$ cat src/rtl/mig_serial_eval.sv
// Serial evaluator for 4-input majority-inverter networks: one shared MAJ3
// unit walks every gate for each of the 16 input patterns to build a truth table.
module mig_serial_eval #(
  parameter int MAX_GATES = 8,
  parameter int NODE_W    = 4
) (
  input  logic                    clk,
  input  logic                    rst_n,
  input  logic                    cfg_we,
  input  logic [2:0]              cfg_addr,
  input  logic [3*(NODE_W+1)-1:0] cfg_data,
  input  logic [3:0]              num_gates,
  input  logic [NODE_W-1:0]       out_sel,
  input  logic                    out_inv,
  input  logic                    start,
  output logic                    busy,
  output logic                    done,
  output logic                    err,
  output logic [15:0]             tt
);

  localparam int AW = (MAX_GATES > 1) ? $clog2(MAX_GATES) : 1;
  localparam int NN = 1 << NODE_W;
  localparam int DW = 3 * (NODE_W + 1);

  typedef enum logic [1:0] {IDLE, EVAL, FIN} state_t;

  state_t                state, state_next;
  logic [DW-1:0]         desc [MAX_GATES];
  logic [MAX_GATES-1:0]  res;
  logic [3:0]            p, g, gates;
  logic [NODE_W-1:0]     osel;
  logic                  oinv;

  logic [NN-1:0]         nodes;
  logic [DW-1:0]         cur;
  logic [NODE_W-1:0]     sel;
  logic [2:0]            opv;
  logic                  bad, maj, start_bad, gate_cycle;
  logic [AW-1:0]         g_idx;

  assign g_idx = g[AW-1:0];

  // Node vector indexed directly by a node select: const0, x0..x3, gate results.
  always_comb begin
    nodes                  = '0;
    nodes[4:1]             = p;
    nodes[5 +: MAX_GATES]  = res;
  end

  always_comb begin
    cur = desc[g_idx];
    sel = '0;
    opv = '0;
    bad = 1'b0;
    for (int unsigned k = 0; k < 3; k++) begin
      sel    = cur[k*(NODE_W+1) +: NODE_W];
      opv[k] = nodes[sel] ^ cur[k*(NODE_W+1) + NODE_W];
      if (int'(sel) >= 5 + int'(g)) bad = 1'b1;
    end
    maj = (opv[0] & opv[1]) | (opv[0] & opv[2]) | (opv[1] & opv[2]);
  end

  assign start_bad  = (int'(num_gates) > MAX_GATES) ||
                      (int'(out_sel) > 4 + int'(num_gates));
  assign gate_cycle = (g != gates);

  always_comb begin
    state_next = state;
    busy       = 1'b0;
    done       = 1'b0;
    case (state)
      IDLE: if (start) state_next = start_bad ? FIN : EVAL;
      EVAL: begin
        busy = 1'b1;
        if (gate_cycle) begin
          if (bad) state_next = FIN;
        end else if (p == 4'd15) begin
          state_next = FIN;
        end
      end
      FIN: begin
        done       = 1'b1;
        state_next = IDLE;
      end
      default: state_next = IDLE;
    endcase
  end

  always_ff @(posedge clk) begin
    if (!rst_n) state <= IDLE;
    else        state <= state_next;
  end

  always_ff @(posedge clk) begin
    if (!rst_n) begin
      for (int unsigned i = 0; i < MAX_GATES; i++) desc[i] <= '0;
      res   <= '0;
      p     <= '0;
      g     <= '0;
      gates <= '0;
      osel  <= '0;
      oinv  <= 1'b0;
      tt    <= '0;
      err   <= 1'b0;
    end else begin
      case (state)
        IDLE: begin
          if (cfg_we) desc[cfg_addr[AW-1:0]] <= cfg_data;
          if (start) begin
            gates <= num_gates;
            osel  <= out_sel;
            oinv  <= out_inv;
            tt    <= '0;
            err   <= start_bad;
            p     <= '0;
            g     <= '0;
          end
        end
        EVAL: begin
          if (gate_cycle) begin
            if (bad) begin
              err <= 1'b1;
              tt  <= '0;
            end else begin
              res[g_idx] <= maj;
              g          <= g + 4'd1;
            end
          end else begin
            tt[p] <= nodes[osel] ^ oinv;
            g     <= '0;
            if (p != 4'd15) p <= p + 4'd1;
          end
        end
        default: ;
      endcase
    end
  end

endmodule
$ cat config.mk
export PLATFORM = ihp-sg13g2
export DESIGN_NAME = mig_serial_eval
export DESIGN_NICKNAME = d
export VERILOG_FILES = /design/src/rtl/mig_serial_eval.sv
export SDC_FILE = /design/constraint.sdc
export NUM_CORES = 1
export LEC_CHECK = 0
export CAP_MARGIN = 10
export CORE_ASPECT_RATIO = 1.5
export CORE_MARGIN = 25
export CORE_UTILIZATION = 35
export CTS_CLUSTER_DIAMETER = 100
export DETAILED_ROUTE_END_ITERATION = 8
export DONT_BUFFER_PORTS = 1
export PLACE_DENSITY = 0.59
export SYNTH_ARGS = -nofsm -noshare
export SYNTH_HDL_FRONTEND = slang
export SYNTH_SLANG_ARGS = --single-unit
$ cat constraint.sdc
create_clock -name clk -period 5.53 [get_ports clk]
set_input_delay 0.553 -clock clk [delete_from_list [all_inputs] [get_ports clk]]
set_output_delay 0.553 -clock clk [all_outputs]
set_load 0.02 [all_outputs]
==> results.cfg, run 1 <==
[drt]
first_pass_iters = 5
postRouteAntennaNets = 0
routedWlPerCell_um = 27.1
wl_um = 34200
drc = 0
drt_iter0_drc = 410
vias = 7748
drt-vias-per-instance = 6.13

[placed_design]
port_buffers = 0
dp_hpwl_um = 25400
gp_congestion = 0.517

[setup_path]
crit_arrival_ps = 3130
cp_num_buf_inv = 4
cp_common_cell = buf_1
critPathSlowestCell = buf_1
crit_path_end_kind = flip-flop
cpPeakStageDelay_ps = 420
critical_path_class = reg2reg
worstSetupStartpointType = flip-flop
cp_top_family = buffers and inverters
cp_cell_sequence = buf_1 -> buf_1 -> mux4_1 -> mux2_1 -> nor2_1 -> nor3_1 -> o21ai_1 -> a221oi_1 -> buf_1 -> nor3_2 -> buf_1 -> o21ai_1 -> o21ai_1
worstPathMaxFanout = 8
rrSetupSlack_ps = 2620
required_ps = 5750

[die]
core_um2 = 48700
rows = 71
die_h_um = 323
pin_count = 50
start_util_pct = 35.7
fp.dieArea_um2 = 75000
die_x_um = 232
taps = 0

[global_routing]
grt_pass1_vias = 7663
grt_max_degree = 149
grt_pass1_wl_um = 53600
antenna_found_initial = 0
grt.overflow.total = 0
grt.total_usage_pct = 6.19

[timing]
drv_slew = 0
max_freq_mhz = 344
finalHoldViolations = 0
slew_headroom_pct = 82.8
finalSetupViolCount = 0
rsz0062_at_grt = no
fin_skew_ps = 31.4
finalCritPeriodShare_pct = 52.5
drv_fanout = 1
worstMarginPinSlew_ps = 432
setup_tns_ps = 0
fin_crit_ps = 2910

[layout]
layout_common_cells = nand2_1 (294), o21ai_1 (188), dfrbpq_1 (167), tiehi (167), buf_1 (73)
nets = 1290
n_antenna_cell = 0
area_delta_synth_final_pct = 12.7
drive_gt1_share_pct = 4.19
layout.cells.most_common = nand2_1

[pwr]
p_int_mw = 2.60
power.leakage_nw = 1890
p_sw_share_pct = 16.4
pwr-share-clk_pct = 40.9
sequentialPowerShare_pct = 54.4
p_comb_share_pct = 4.7
ir_worst_vdd_mv = 3.97
power_mw = 3.11
p_per_area_nw_per_um2 = 158
switchingPower_uw = 509

[synthesis]
ys_ff_latch = 167
netlist_area_um2 = 17400
synth_top_area_share_pct = 47.0
syn_area_per_cell_um2 = 16.1
postSynthCellCount = 1082
ys.flop_type = dfrbpq_1
yosysSeqAreaShare_pct = 47.0
synth_area_leader_cell = dfrbpq_1
synthTopCellsByArea = dfrbpq_1 (47%), nand2_1 (12%), o21ai_1 (9.8%)
synth.distinct_cells = 35
yosysWarnings = 1

[clocking]
clock_path_buffers = 3
clock_sinks = 167
root_buffer = buf_8
clock_latency_ps = 390
clk_pin_slew_ps = 30
post_cts_resized = 0
postCtsHoldBufs = 0
cts_setup_buffers = 0
numCtsBuffers = 49
htreeDepth = 5
cts_tree = done

[outcome]
status = finished with violations
violations = fanout limit

[flow_run]
timing.max_cap.violations = 0

[hold_path]
hold_class = in2reg
cell usage after synthesis (6+ instances only):
cell and instances:
buf_1 90, a21o_1 6, xnor2_1 6, nand2b_1 16
a22oi_1 7, mux4_1 38, nor4_1 13, a221oi_1 7
mux2_1 26, nand3_1 20, inv_1 22, nor2_1 43
nand4_1 7, dfrbpq_1 167, o21ai_1 188, a21oi_1 36
nor2b_1 7, buf_4 11, nand2_1 294, nand3b_1 9
and2_1 24, nor3_1 16
flip-flops by register name, indices dropped and copies added (netlist names), named ones only:
name   cells
desc     120
err        1
g          4
gates      4
oinv       1
osel       4
p          4
res        8
state      2
tt        16
cell type report:
class | instances | area [µm²]
sequential | 167 | 8180
multi-input combinational | 779 | 8030
clock buffer | 49 | 1500
tie | 167 | 1210
clock inverter | 7 | 38.1
inverter | 22 | 120
timing repair buffer | 73 | 530
fill | 3054 | 29100
worst paths after layout:
path	cells past startpoint	from	end
max	13	flip-flop	tt[3]
min	2	cfg_data[7]	desc[1][7]
max reg2reg	13	flip-flop	tt[3]
min reg2reg	2	desc[3][11]	desc[3][11]
metrics by stage:
stage / setup slack, ps / cell area [µm²] / hold WS (ps) / cells / utilization, %
after CTS: 2650 / 19600 / 241 / 1264 / 40.3
after floorplan: 3720 / 18600 / 272 / 1248 / -
after global routing: 2330 / 19600 / 150 / 1264 / 40.3
after global placement: 2720 / 18100 / 281 / 1208 / 37.1
after detailed placement: 2670 / 18100 / 285 / 1208 / 37.1
final: 2620 / 19600 / 255 / 1264 / 40.3
logic make-up after synthesis:
| group | count (synthesis) | share of synthesized area, % |
|---|---|---|
| AO/OA/AOI/OAI | 245 | 13.2 |
| flip-flops | 167 | 47.0 |
| other | 1 | 0.0417 |
| multiplexers | 64 | 11.0 |
| XOR/XNOR | 8 | 0.667 |
| buffers and inverters | 135 | 6.82 |
| AND/OR/NAND/NOR | 462 | 21.2 |
routing by layer:
layer,GRT usage [%],wire length [µm],vias up
Metal3,9.30,14700,155
Metal5,0,0,-
Metal4,0.105,1270,0
Metal1,-,-,4042
Metal2,16.1,18200,3551
power by group through the flow:
stage	sequential, mW	combinational [mW]	clock (mW)
finish	1.69	0.145	1.27
global route	1.69	0.161	1.36
CTS	1.69	0.142	1.29
detailed placement	1.71	0.142	0
global placement	1.71	0.140	0
floorplan	1.70	0.139	0
Power figures use the tool's default switching activity.
==> inputs of run 2 (changes only) <==
--- a/config.mk
+++ b/config.mk
@@ -5,6 +5,7 @@
 export SDC_FILE = /design/constraint.sdc
 export NUM_CORES = 1
 export LEC_CHECK = 0
+export ABC_AREA = 1
 export CAP_MARGIN = 10
 export CORE_ASPECT_RATIO = 1.5
 export CORE_MARGIN = 25
==> constraint.sdc (replaced) <==
create_clock -name clk -period 2.8 [get_ports clk]
set_input_delay 0.28 -clock clk [delete_from_list [all_inputs] [get_ports clk]]
set_output_delay 0.28 -clock clk [all_outputs]
set_load 0.02 [all_outputs]
==> results.cfg, run 2 <==
[synthesis]
synth_top_area_share_pct = 49.2
synth.cells.most_frequent = nand2_1 (237), o21ai_1 (196), dfrbpq_1 (167)
synth_most_common_cell = nand2_1
synthTopCellsByArea = dfrbpq_1 (49%), o21ai_1 (11%), nand2_1 (10%)
synth.distinct_cells = 33
netlist_area_um2 = 16600
postSynthCellCount = 1148
ys.flop_type = dfrbpq_1
ys_ff_latch = 167
yosysWarnings = 1
synth_area_leader_cell = dfrbpq_1
yosysSeqAreaShare_pct = 49.2
syn_area_per_cell_um2 = 14.5

[clocking]
htreeDepth = 5
root_buffer = buf_8
clock_path_buffers = 3
numCtsBuffers = 49
clk_pin_slew_ps = 30
clock_sinks = 167
clock_latency_ps = 370
cts_setup_buffers = 0
cts_tree = done

[drt]
wl_um = 37700
drt-vias-per-instance = 6.04
wl_metal4_um = 1350
vias = 8349
routedWlPerCell_um = 27.3
drt_iter0_drc = 465
first_pass_iters = 4
wl_metal3_um = 14500
postRouteAntennaNets = 0
drc = 0
wl_metal2_um = 21800

[timing]
worstMarginPinSlew_ps = 565
drv_slew = 0
setup_tns_ps = 0
rsz0062_at_grt = no
finalHoldViolations = 0
fin_skew_ps = 8.65
max_freq_mhz = 433
slew_headroom_pct = 77.5
finalSetupViolCount = 0
finalCritPeriodShare_pct = 82.4
drv_fanout = 1
fin_crit_ps = 2310
hold_ws_ps = 20.8

[setup_path]
worstSetupStartpointType = flip-flop
crit_path_end_kind = flip-flop
required_ps = 3030
crit_arrival_ps = 2540
rrSetupSlack_ps = 490
critical_path_class = reg2reg
reg2reg_depth = 16
worstPathMaxFanout = 8

[layout]
nets = 1408
largest_reg_flops = 120
layout_common_cells = nand2_1 (237), o21ai_1 (196), dfrbpq_1 (167), tiehi (167), a21oi_1 (111)
largest-register = desc
area_delta_synth_final_pct = 15.3
fill_cells = 3007
final_cell_area_um2 = 19200
largestRegisters = desc (120), tt (16), res (8)
final_core_util_pct = 40.9
n_antenna_cell = 0
layout.cells.most_common = nand2_1
drive_gt1_share_pct = 5.79

[global_routing]
grt_max_degree = 17
grt.overflow.total = 0
antenna_found_initial = 0
grt_pass1_wl_um = 57400
grt_pass1_vias = 8005
grt.total_usage_pct = 6.99

[pwr]
p_per_area_nw_per_um2 = 321
power_mw = 6.16
power.leakage_nw = 1800
ir_worst_vdd_mv = 4.80

[placed_design]
port_buffers = 0
gp_congestion = 0.499
dp_hpwl_um = 28100
postPlaceCellArea_um2 = 17500

[outcome]
status = finished with violations
violations = fanout limit

[die]
die_x_um = 228
fp.dieArea_um2 = 72300
rows = 70
taps = 0
pin_count = 50
core_um2 = 46900
start_util_pct = 35.5
die_h_um = 317

[hold_path]
hold_start = rst_n
whs_endpoint = p[1]
whs_path_depth = 2
hold_class = in2reg

[flow_run]
timing.max_cap.violations = 0
run 2: worst max path at each step:
stage | end | slack (ps) | cells past startpoint
floorplan | tt[10] | 1140 | 18
global placement | flip-flop | 540 | 16
detailed placement | tt[14] | 530 | 17
CTS | flip-flop | 500 | 16
global route | flip-flop | 230 | 16
finish | flip-flop | 490 | 16
run 2: stage by stage:
step           worst slack (ps)  instances
2_1_floorplan              1140       1314
3_3_place_gp                542       1319
3_5_place_dp                528       1319
4_1_cts                     504       1382
5_1_grt                     233       1382
6_report                    492       1382
run 2: worst max-delay path, cell delays in order, from the launching register on:
cell,delay [ps]
dfrbpq_1,350
inv_4,100
buf_1,170
buf_1,170
nor3_1,120
nand3b_1,100
nand2_2,110
nor2_1,120
nor2_1,60
nand2_1,40
nand3_1,70
a21oi_1,100
nor2_2,100
buf_1,160
o21ai_1,210
nand2_1,90
a21oi_1,110
run 2: logic make-up after synthesis:
family	count (synthesis)	share of synthesized area, %
AOI/OAI and AO/OA	314	17.2
xor gates and xnor gates	6	0.523
buffers and inverters	161	8.30
DFF	167	49.2
muxes	2	0.218
other	1	0.0436
and+or+nand+nor	497	24.5
run 2: where the power goes:
| group | internal, mW | switching, mW | total [mW] |
|---|---|---|---|
| logic | 0.0806 | 0.226 | 0.306 |
| clock network | 1.70 | 0.807 | 2.51 |
| registers | 3.31 | 0.0304 | 3.34 |
run 2: final cells by class:
cell class	count	area [µm²]	share of cell area, %
Inverter	98	553	2.89
Multi-Input combinational cell	819	7070	36.9
Sequential cell	167	8180	42.7
Tie cell	167	1210	6.32
Clock buffer	49	1500	7.84
Clock inverter	7	38.1	0.199
Timing Repair Buffer	75	622	3.24
run 2: layer usage:
layer   global-route usage (%)  vias up  share of wire (%)
Metal1                       -     4222                  -
Metal2                    19.3     3907                 58
Metal4                 0.00595        0                3.6
Metal3                    9.60      220                 38
Metal5                       0        -                  0
run 2: timing repair:
| item | 4_1_cts | 5_1_grt |
|---|---|---|
| hold endpoints to repair | 6 | 0 |
| resized for setup | 0 | 0 |
| hold buffers | 7 | 0 |
